File: config.mk
export PLATFORM = asap7
export DESIGN_NAME = fpmul_rr_scheduler
export DESIGN_NICKNAME = d
export VERILOG_FILES = /design/src/rtl/fpmul_sched_pkg.sv /design/src/rtl/fpmul_rr_arbiter.sv /design/src/rtl/fpmul_rr_scheduler.sv
export SDC_FILE = /design/constraint.sdc
export NUM_CORES = 1
export LEC_CHECK = 0
export BUFFER_PORTS_ARGS = -buffer_cell BUFx2_ASAP7_75t_R
export CAP_MARGIN = 20
export CORE_MARGIN = 1.2
export CORE_UTILIZATION = 49
export CORNER = BC
export DETAILED_ROUTE_END_ITERATION = 16
export GPL_TIMING_DRIVEN = 0
export PLACE_DENSITY = 0.93
export SLEW_MARGIN = 20
export SYNTH_ARGS = -nofsm -noshare
export SYNTH_HDL_FRONTEND = slang
export SYNTH_SLANG_ARGS = --single-unit
export TNS_END_PERCENT = 30
File: constraint.sdc
# times in ps, capacitances in fF
create_clock -name clk -period 650 [get_ports clk]
set_input_delay 195 -clock clk [delete_from_list [all_inputs] [get_ports clk]]
set_output_delay 195 -clock clk [all_outputs]
set_load 10 [all_outputs]
File: src/rtl/fpmul_sched_pkg.sv
// Shared types, widths and the round-robin pick helper for the FP multiplier scheduler.
package fpmul_sched_pkg;

  localparam int unsigned FP_W    = 32;
  localparam int unsigned MAX_REQ = 8;
  localparam int unsigned PTR_W   = 3;

  typedef enum logic [1:0] {
    IDLE = 2'd0,
    WAIT = 2'd1,
    RESP = 2'd2
  } state_e;

  // One-hot winner: first set bit of valid_vec searching upward from ptr, wrapping at n.
  function automatic logic [MAX_REQ-1:0] rr_pick(input logic [MAX_REQ-1:0] valid_vec,
                                                 input logic [PTR_W-1:0]   ptr,
                                                 input int unsigned        n);
    logic [MAX_REQ-1:0] onehot;
    logic               found;
    logic [PTR_W-1:0]   idx;
    onehot = '0;
    found  = 1'b0;
    for (int unsigned i = 0; i < MAX_REQ; i++) begin
      idx = PTR_W'((32'(ptr) + i) % n);
      if (!found && (i < n) && valid_vec[idx]) begin
        onehot[idx] = 1'b1;
        found       = 1'b1;
      end
    end
    return onehot;
  endfunction

endpackage

File: src/rtl/fpmul_rr_arbiter.sv
// Combinational round-robin arbiter.
//   valid     : per-requester request vector
//   ptr       : highest-priority requester index
//   grant     : one-hot winner (zero when nothing is valid)
//   grant_idx : encoded winner index
//   any_grant : a winner exists
module fpmul_rr_arbiter
  import fpmul_sched_pkg::*;
#(
  parameter int unsigned NUM_REQ = 4,
  parameter int unsigned ID_W    = 2
) (
  input  logic [NUM_REQ-1:0] valid,
  input  logic [ID_W-1:0]    ptr,
  output logic [NUM_REQ-1:0] grant,
  output logic [ID_W-1:0]    grant_idx,
  output logic               any_grant
);

  logic [MAX_REQ-1:0] pick;

  always_comb begin
    pick      = rr_pick(MAX_REQ'(valid), PTR_W'(ptr), NUM_REQ);
    grant     = pick[NUM_REQ-1:0];
    any_grant = |pick;
    grant_idx = '0;
    for (int unsigned i = 0; i < NUM_REQ; i++) begin
      if (pick[i]) grant_idx = ID_W'(i);
    end
  end

endmodule

File: src/rtl/fpmul_rr_scheduler.sv
// Round-robin scheduler sharing one combinational FP multiplier between NUM_REQ clients.
// Ports:
//   clk, rst                  : clock, synchronous active-high reset
//   req_valid/req_ready       : per-requester handshake (req_ready one-hot, IDLE only)
//   req_a/req_b               : packed operands, requester i at [32*i +: 32]
//   mul_a/mul_b, mul_result   : registered operands to / product from the multiplier
//   rsp_valid/rsp_ready       : response handshake; rsp_data/rsp_id hold product and owner
//   busy                      : high whenever the FSM is not in IDLE
// Optional build macro FPMUL_PERF_CNT_EN adds saturating counters perf_ops and perf_busy.
module fpmul_rr_scheduler
  import fpmul_sched_pkg::*;
#(
  parameter int unsigned NUM_REQ = 4,
  parameter int unsigned ID_W    = 2,
  parameter int unsigned MUL_LAT = 1
) (
  input  logic                    clk,
  input  logic                    rst,
  input  logic [NUM_REQ-1:0]      req_valid,
  output logic [NUM_REQ-1:0]      req_ready,
  input  logic [NUM_REQ*FP_W-1:0] req_a,
  input  logic [NUM_REQ*FP_W-1:0] req_b,
  output logic [FP_W-1:0]         mul_a,
  output logic [FP_W-1:0]         mul_b,
  input  logic [FP_W-1:0]         mul_result,
  output logic                    rsp_valid,
  input  logic                    rsp_ready,
  output logic [FP_W-1:0]         rsp_data,
  output logic [ID_W-1:0]         rsp_id,
  output logic                    busy
`ifdef FPMUL_PERF_CNT_EN
  ,
  output logic [31:0]             perf_ops,
  output logic [31:0]             perf_busy
`endif
);

  localparam int unsigned CNT_W = 4;

  state_e             state, state_d;
  logic [ID_W-1:0]    rr_ptr, cur_id, win_idx;
  logic [NUM_REQ-1:0] grant;
  logic               win_any;
  logic [CNT_W-1:0]   wait_cnt;
  logic [FP_W-1:0]    sel_a, sel_b;
  logic               issue, accept;

  fpmul_rr_arbiter #(.NUM_REQ(NUM_REQ), .ID_W(ID_W)) u_arb (
    .valid     (req_valid),
    .ptr       (rr_ptr),
    .grant     (grant),
    .grant_idx (win_idx),
    .any_grant (win_any)
  );

  // Grant is only offered while idle; a valid winner in IDLE is the handshake.
  assign req_ready = (state == IDLE) ? grant : '0;
  assign issue     = (state == IDLE) && win_any;
  assign accept    = (state == RESP) && rsp_ready;

  // Operand mux driven by the one-hot grant.
  always_comb begin
    sel_a = '0;
    sel_b = '0;
    for (int unsigned i = 0; i < NUM_REQ; i++) begin
      if (grant[i]) begin
        sel_a = req_a[i*FP_W +: FP_W];
        sel_b = req_b[i*FP_W +: FP_W];
      end
    end
  end

  // Next-state logic.
  always_comb begin
    state_d = state;
    case (state)
      IDLE:    if (win_any) state_d = WAIT;
      WAIT:    if (wait_cnt == '0) state_d = RESP;
      RESP:    if (rsp_ready) state_d = IDLE;
      default: state_d = IDLE;
    endcase
  end

  // State register.
  always_ff @(posedge clk) begin
    if (rst) state <= IDLE;
    else     state <= state_d;
  end

  // Operand capture, settle counter, response registers.
  always_ff @(posedge clk) begin
    if (rst) begin
      rr_ptr    <= '0;
      cur_id    <= '0;
      wait_cnt  <= '0;
      mul_a     <= '0;
      mul_b     <= '0;
      rsp_valid <= 1'b0;
      rsp_data  <= '0;
      rsp_id    <= '0;
      busy      <= 1'b0;
    end else begin
      busy <= (state_d != IDLE);
      if (issue) begin
        mul_a    <= sel_a;
        mul_b    <= sel_b;
        cur_id   <= win_idx;
        rr_ptr   <= (win_idx == ID_W'(NUM_REQ - 1)) ? '0 : win_idx + ID_W'(1);
        wait_cnt <= CNT_W'(MUL_LAT - 1);
      end
      if (state == WAIT) begin
        if (wait_cnt == '0) begin
          rsp_valid <= 1'b1;
          rsp_data  <= mul_result;
          rsp_id    <= cur_id;
        end else begin
          wait_cnt <= wait_cnt - CNT_W'(1);
        end
      end
      if (accept) rsp_valid <= 1'b0;
    end
  end

`ifdef FPMUL_PERF_CNT_EN
  // Saturating counters; an op occupies the multiplier from its grant cycle onward,
  // so the grant cycle is counted together with the busy cycles.
  always_ff @(posedge clk) begin
    if (rst) begin
      perf_ops  <= '0;
      perf_busy <= '0;
    end else begin
      if (accept && (perf_ops != '1))           perf_ops  <= perf_ops + 32'd1;
      if ((busy || issue) && (perf_busy != '1)) perf_busy <= perf_busy + 32'd1;
    end
  end
`endif

endmodule

* Yosys cells after proc, flatten, opt, wreduce, memory -nomap -nowiden
Index checks and enable logic that the tools add are counted. Widths: inputs -> output; s select.
Operators by class: bitwise gates (word level) 3, $add $sub $neg 5, eq/ne operators 3, multiplexer cells 43, magnitude comparators 8, reductions and logical operators 18
Operators by type and width (number):
- $mux 32 | 8
- $mux 8 | 3
- $or 8x4->8 | 3
- $mux 4 | 5
- $lt 2x4->1 const B | 4
- $mux 1 | 12
- $mux 2 | 6
- $logic_and 1x1->1 | 9
- $bmux 1 s2 | 4
- $demux 1 s2 | 4
- $ge 2x1->1 const B | 4
- $reduce_or 8->1 | 1
- $pmux 2 s3 | 1
- $add 2x1->2 const B | 2
- $add 2x2->2 const B | 2
- $eq 2x2->1 const B | 2
- $logic_not 4->1 | 1
- $sub 4x1->4 const B | 1
- $logic_not 1->1 | 3
- $eq 2x1->1 const B | 1
- $logic_not 2->1 | 1
- $reduce_and 2->1 | 1
- $reduce_bool 2->1 | 1
- $reduce_or 2->1 | 1
Storage, ports and cells: output and inout port bits 104, input bits 295, logic and storage cells 90, flip-flop bits (word level) 110

* Longest topological paths before layout
depth in word-level cells 17, gate-level depth with buffers 8, depth with buffers taken out 5

* By module
From an unflattened synthesis, not the netlist that was laid out.
Second synthesis, totals: cell total of the unflattened synthesis 763, area total of the unflattened synthesis 93.283 um^2
Modules (own cells, without submodules):
- fpmul_rr_scheduler | times used 1, area each 89.565 um^2, cells an instance 730
- fpmul_rr_arbiter | times used 1, area each 3.718 um^2, cells an instance 33

* Worst setup path after synthesis
No wires, ideal clock.
path kind in2out, from input port req_valid[2], to output port req_ready[0], path slack 134.4 ps, path buffers 3, data required time 455.0 ps, stages 6, arrival 320.6 ps, cell sequence BUFx3 > OAI22x1 > AO32x1 > BUFx2 > BUFx2 > AND2x2
Between the ends: longest elaborated chain between the ends 13, elaborated cells on any way between the ends 25, those cells by class mux: 16; bitwise: 3; reduce/logical: 6
Ends and longest elaborated chain:
- start: declaration | RTL line fpmul_rr_scheduler.sv:19 | input logic [NUM_REQ-1:0] req_valid,
- $bmux 1 s2 | RTL line fpmul_sched_pkg.sv:25 | if (!found && (i < n) && valid_vec[idx]) begin
- $mux 1 (implied by the code) | RTL line fpmul_sched_pkg.sv:25
- $mux 1 | RTL line fpmul_sched_pkg.sv:25
- $logic_not 1->1 | RTL line fpmul_sched_pkg.sv:25
- $logic_and 1x1->1 | RTL line fpmul_sched_pkg.sv:25
- $mux 1 | RTL line fpmul_sched_pkg.sv:25
- $logic_not 1->1 | RTL line fpmul_sched_pkg.sv:25
- $logic_and 1x1->1 | RTL line fpmul_sched_pkg.sv:25
- $mux 1 | RTL line fpmul_sched_pkg.sv:25
- $logic_not 1->1 | RTL line fpmul_sched_pkg.sv:25
- $logic_and 1x1->1 | RTL line fpmul_sched_pkg.sv:25
- $mux 8 * | RTL line fpmul_sched_pkg.sv:25
- $mux 4 * | RTL line fpmul_rr_scheduler.sv:57 | assign req_ready = (state == IDLE) ? grant : '0;
- end: declaration | RTL line fpmul_rr_scheduler.sv:20 | output logic [NUM_REQ-1:0] req_ready,
Every way passes the cells marked *; elsewhere a longest branch is shown, timed or not. The select of a mux whose other input is x is not followed.

* Worst setup path after layout
from input port req_valid[3], to output port req_ready[0]
Same word-level chain as after synthesis.

==> results.txt <==
----------------------------------------------------
[Critical path]
  Worst path arrival time ... 357 ps
  Dominant cell type by count on the critical path ... BUFx2_ASAP7_75t_R
  Critical path peak fanout ... 10
  Type of element launching the critical path ... input pin
  Largest incremental delay on the critical path ... around 28 ps
  Reg-to-Reg End ... mul_a[26]$_SDFFE_PP0P_
  Cell depth of the worst flop-to-flop path ... 8
  Cell Chain, Critical Path ... BUFx2 -> INVx1 -> AND2x2 -> AO32x1 -> BUFx2 -> BUFx2 -> AND2x2 -> BUFx2
  Data required time at the worst endpoint ... ~460 ps
  Register-to-register path setup slack ... 449 ps
  Classification of the worst setup path ... input pin to output port
  Crit path capture type ... output port
  Crit-path slowest cell ... BUFx2_ASAP7_75t_R
  Reg2Reg Launch Point ... rr_ptr[1]$_SDFFE_PP0P_

[STA]
  Sum Neg Setup Slack ... 0 ps
  Max frequency ... 1810 MHz
  Setup clock skew after layout ... 4.03 ps
  Final worst hold slack ... 41.7 ps
  Measured slew at the worst slew-check pin ... about 57 ps
  Max-Slew Margin vs Limit ... 0.821
  Final min period ... between 500 and 600 ps
  Slew Limit Fails ... 0
  Final Hold Fails ... 0
  Unrepaired setup endpoints after global routing ... no
  Period utilisation layout ... 0.849
  Number of endpoints failing setup at the final stage ... 0

[Floorplan]
  Std-Cell Core Area ... 170 um2
  Die Footprint ... 243 um2
  Die X ... about 16 um
  Starting Density ... 0.500
  Number of top-level pins ... 399
  Number of cell rows ... 48
  Vert. Die Dim ... 15.6 um

[Clock tree]
  Clock Root Buffer ... BUFx4_ASAP7_75t_R
  Clock tree from TritonCTS ... done
  Num Clock Sinks ... 110
  CTS Hold Buffers Added ... 0
  Buffer count from post-CTS setup fixing ... 0
  CTS-repair resized insts ... 0
  H-tree levels ... 3
  Bufs on Longest Clock Path ... 2
  Clock Pin Slew Worst Setup and Hold Paths ... 25 ps
  Number of buffers inserted during clock tree synthesis ... 9
  Source-to-sink clock delay at the later pin of the worst-skew pair ... 51 ps

[Detailed routing]
  Total routed wirelength ... roughly 2.8 mm
  Final ANT Viol Nets ... 0
  Overall via count from detail_route ... 8514
  Total length of routed M3 wires ... 1.17 mm
  Drt first-iter violations ... roughly 240
  Length of routed wiring on M2 ... 862 um
  Routed wl M4 ... 478 um
  Detailed-route vias per instance ... between 7 and 8
  DRC violation count after routing ... 0
  Count of TritonRoute iterations in the first routing pass ... 4
  DR WL/cell ... between 2 and 2.5 um

[Final layout]
  Share of layout cells above drive strength 1 ... 0.670
  Antenna Diode Count ... 0
  Area overhead of the layout relative to synthesis ... 39.9%
  Number of nets in the layout ... ~1400
  Count of fill cells added during filler insertion ... 883

[Yosys]
  Dominant cell by count in the synthesized netlist ... OA21x2_ASAP7_75t_R
  Flip-flop cell with the highest count after synthesis ... DFFHQNx1_ASAP7_75t_R
  Largest cells by area after synthesis ... DFFHQNx1_ASAP7_75t_R, OA21x2_ASAP7_75t_R, AO222x2_ASAP7_75t_R
  Area fraction of the dominant cell type after synthesis ... 0.377
  Portion of the post-synthesis area used by sequential elements ... 0.377
  Post-Syn Area ... about 85 um2
  Commonest cells in the netlist ... OA21x2_ASAP7_75t_R, INVx1_ASAP7_75t_R, DFFHQNx1_ASAP7_75t_R
  Mean cell area of the mapped netlist ... 0.127 um2
  Register bit count reported by yosys ... 110
  Yosys top cell by area ... DFFHQNx1_ASAP7_75t_R
  Ys async rst share ... 0
  Netlist cell types ... 24
  Number of warnings printed during yosys synthesis ... 1
  Synthesized netlist cell count ... 670
  Syn_nets ... 965

[Global route]
  Final global-route overflow total ... 0
  Global-route wire length before repair ... 4.16 mm
  Vias in the first global route ... 8050
  Largest net degree at the start of global routing ... 20
  Overall track demand over capacity in global routing ... 0.136

[Place]
  HPWL after detailed placement ... 2.36 mm
  Number of port buffers ... 394
  Gpl congestion ... 0.592

[Power and ir drop]
  Peak ir drop on the vdd network ... around 2.4 mV
  Post-layout power ... 0.943 mW
  Leak ... 69.2 nW
  Cell area power density ... 7920 mW/mm2

[Run]
  Number of violations of the max-capacitance limit ... 0

[Worst hold path]
  Depth of the worst hold-timing path ... 1
  Hold Path End ... rsp_valid$_SDFFE_PP0P_
  Path type of the worst min-delay path ... flop to flop
  Critical hold path startpoint ... rsp_valid$_SDFFE_PP0P_

[Run status]
  Outcome ... completed

----------------------------------------------------
[power breakdown]
group	internal [mW]	switching, mW	total, mW
combinational	0.199	0.262	0.461
sequential	0.310	0.0113	0.322
clock	0.0651	0.0955	0.161
[cells in the final DEF, fill, tap and decap left out]
cell / instances
BUFx2_ASAP7_75t_R: 447
OA21x2_ASAP7_75t_R: 135
INVx1_ASAP7_75t_R: 112
DFFHQNx1_ASAP7_75t_R: 110
AO21x1_ASAP7_75t_R: 103
AO222x2_ASAP7_75t_R: 64
OA211x2_ASAP7_75t_R: 35
AND2x2_ASAP7_75t_R: 9
BUFx4_ASAP7_75t_R: 9
BUFx3_ASAP7_75t_R: 8
BUFx6f_ASAP7_75t_R: 7
AND3x1_ASAP7_75t_R: 5
OAI21x1_ASAP7_75t_R: 4
AO32x1_ASAP7_75t_R: 4
AOI21x1_ASAP7_75t_R: 4
NAND2x1_ASAP7_75t_R: 4
OR3x1_ASAP7_75t_R: 3
INVx5_ASAP7_75t_R: 3
BUFx4f_ASAP7_75t_R: 2
OR4x1_ASAP7_75t_R: 2
AOI211x1_ASAP7_75t_R: 2
NOR2x2_ASAP7_75t_R: 1
INVx2_ASAP7_75t_R: 1
OAI22x1_ASAP7_75t_R: 1
NOR2x1_ASAP7_75t_R: 1
AND4x1_ASAP7_75t_R: 1
CKINVDCx5p33_ASAP7_75t_R: 1
BUFx24_ASAP7_75t_R: 1
CKINVDCx6p67_ASAP7_75t_R: 1
[metrics by stage]
stage               setup WS [ps]  utilization  instance area [um2]  cells
floorplan                     134            -                 85.1    670
CTS                          98.3        0.700                  119   1176
detailed placement           98.7        0.686                  117   1160
global route                 94.0        0.700                  119   1176
finish                       97.9        0.700                  119   1176
global placement             99.0        0.686                  117   1160
[cell type report]
| cell class | count | area, um2 | area share |
|---|---|---|---|
| inverters | 113 | 4.96 | 0.0416 |
| repair buffers | 394 | 28.7 | 0.241 |
| flip-flops and latches | 110 | 32.1 | 0.269 |
| clock inverters | 5 | 0.977 | 0.00821 |
| multi-input cells | 378 | 42.3 | 0.356 |
| clock buffers | 11 | 1.47 | 0.0124 |
| well taps | 96 | 2.80 | 0.0235 |
| plain buffers | 69 | 5.70 | 0.0479 |
[worst max-delay path: cells and delay by family]
family                 cells  cell delay [ps]
AND/OR/NAND/NOR            2               33
AO/OA/AOI/OAI              1               23
buffers and inverters      5              102
[cells by family (layout without fill, tap and decap cells)]
kind of cell / after synthesis / count (layout) / synth area share
AOI/OAI and AO/OA: 352 / 352 / 0.470
buffers and inverters: 182 / 592 / 0.125
DFF: 110 / 110 / 0.377
and+or+nand+nor: 26 / 26 / 0.0279
[sequential cells by signal (all words and copies together) (netlist names)]
name / flops
rsp_id: 2
cur_id: 2
rsp_valid: 1
wait_cnt: 4
busy: 1
mul_a: 32
rsp_data: 32
rr_ptr: 2
mul_b: 32
state: 2
[how the worst max path moves through the flow]
| stage | startpoint | to | cells past startpoint |
|---|---|---|---|
| floorplan | req_valid[2] | req_ready[0] | 6 |
| detailed placement | req_valid[3] | req_ready[0] | 8 |
| global route | req_valid[3] | req_ready[0] | 8 |
| finish | req_valid[3] | req_ready[0] | 8 |
| global placement | req_valid[3] | req_ready[0] | 8 |
| CTS | req_valid[3] | req_ready[0] | 8 |
[routing by layer]
metal / share of wire / GRT usage / vias up
M7: 0 / 0 / -
M6: 0 / 0 / 0
M5: 0.11 / 0.0947 / 0
M4: 0.17 / 0.0820 / 252
M3: 0.41 / 0.242 / 788
M2: 0.30 / 0.258 / 4229
M1: - / - / 3245
Power figures use the tool's default switching activity.
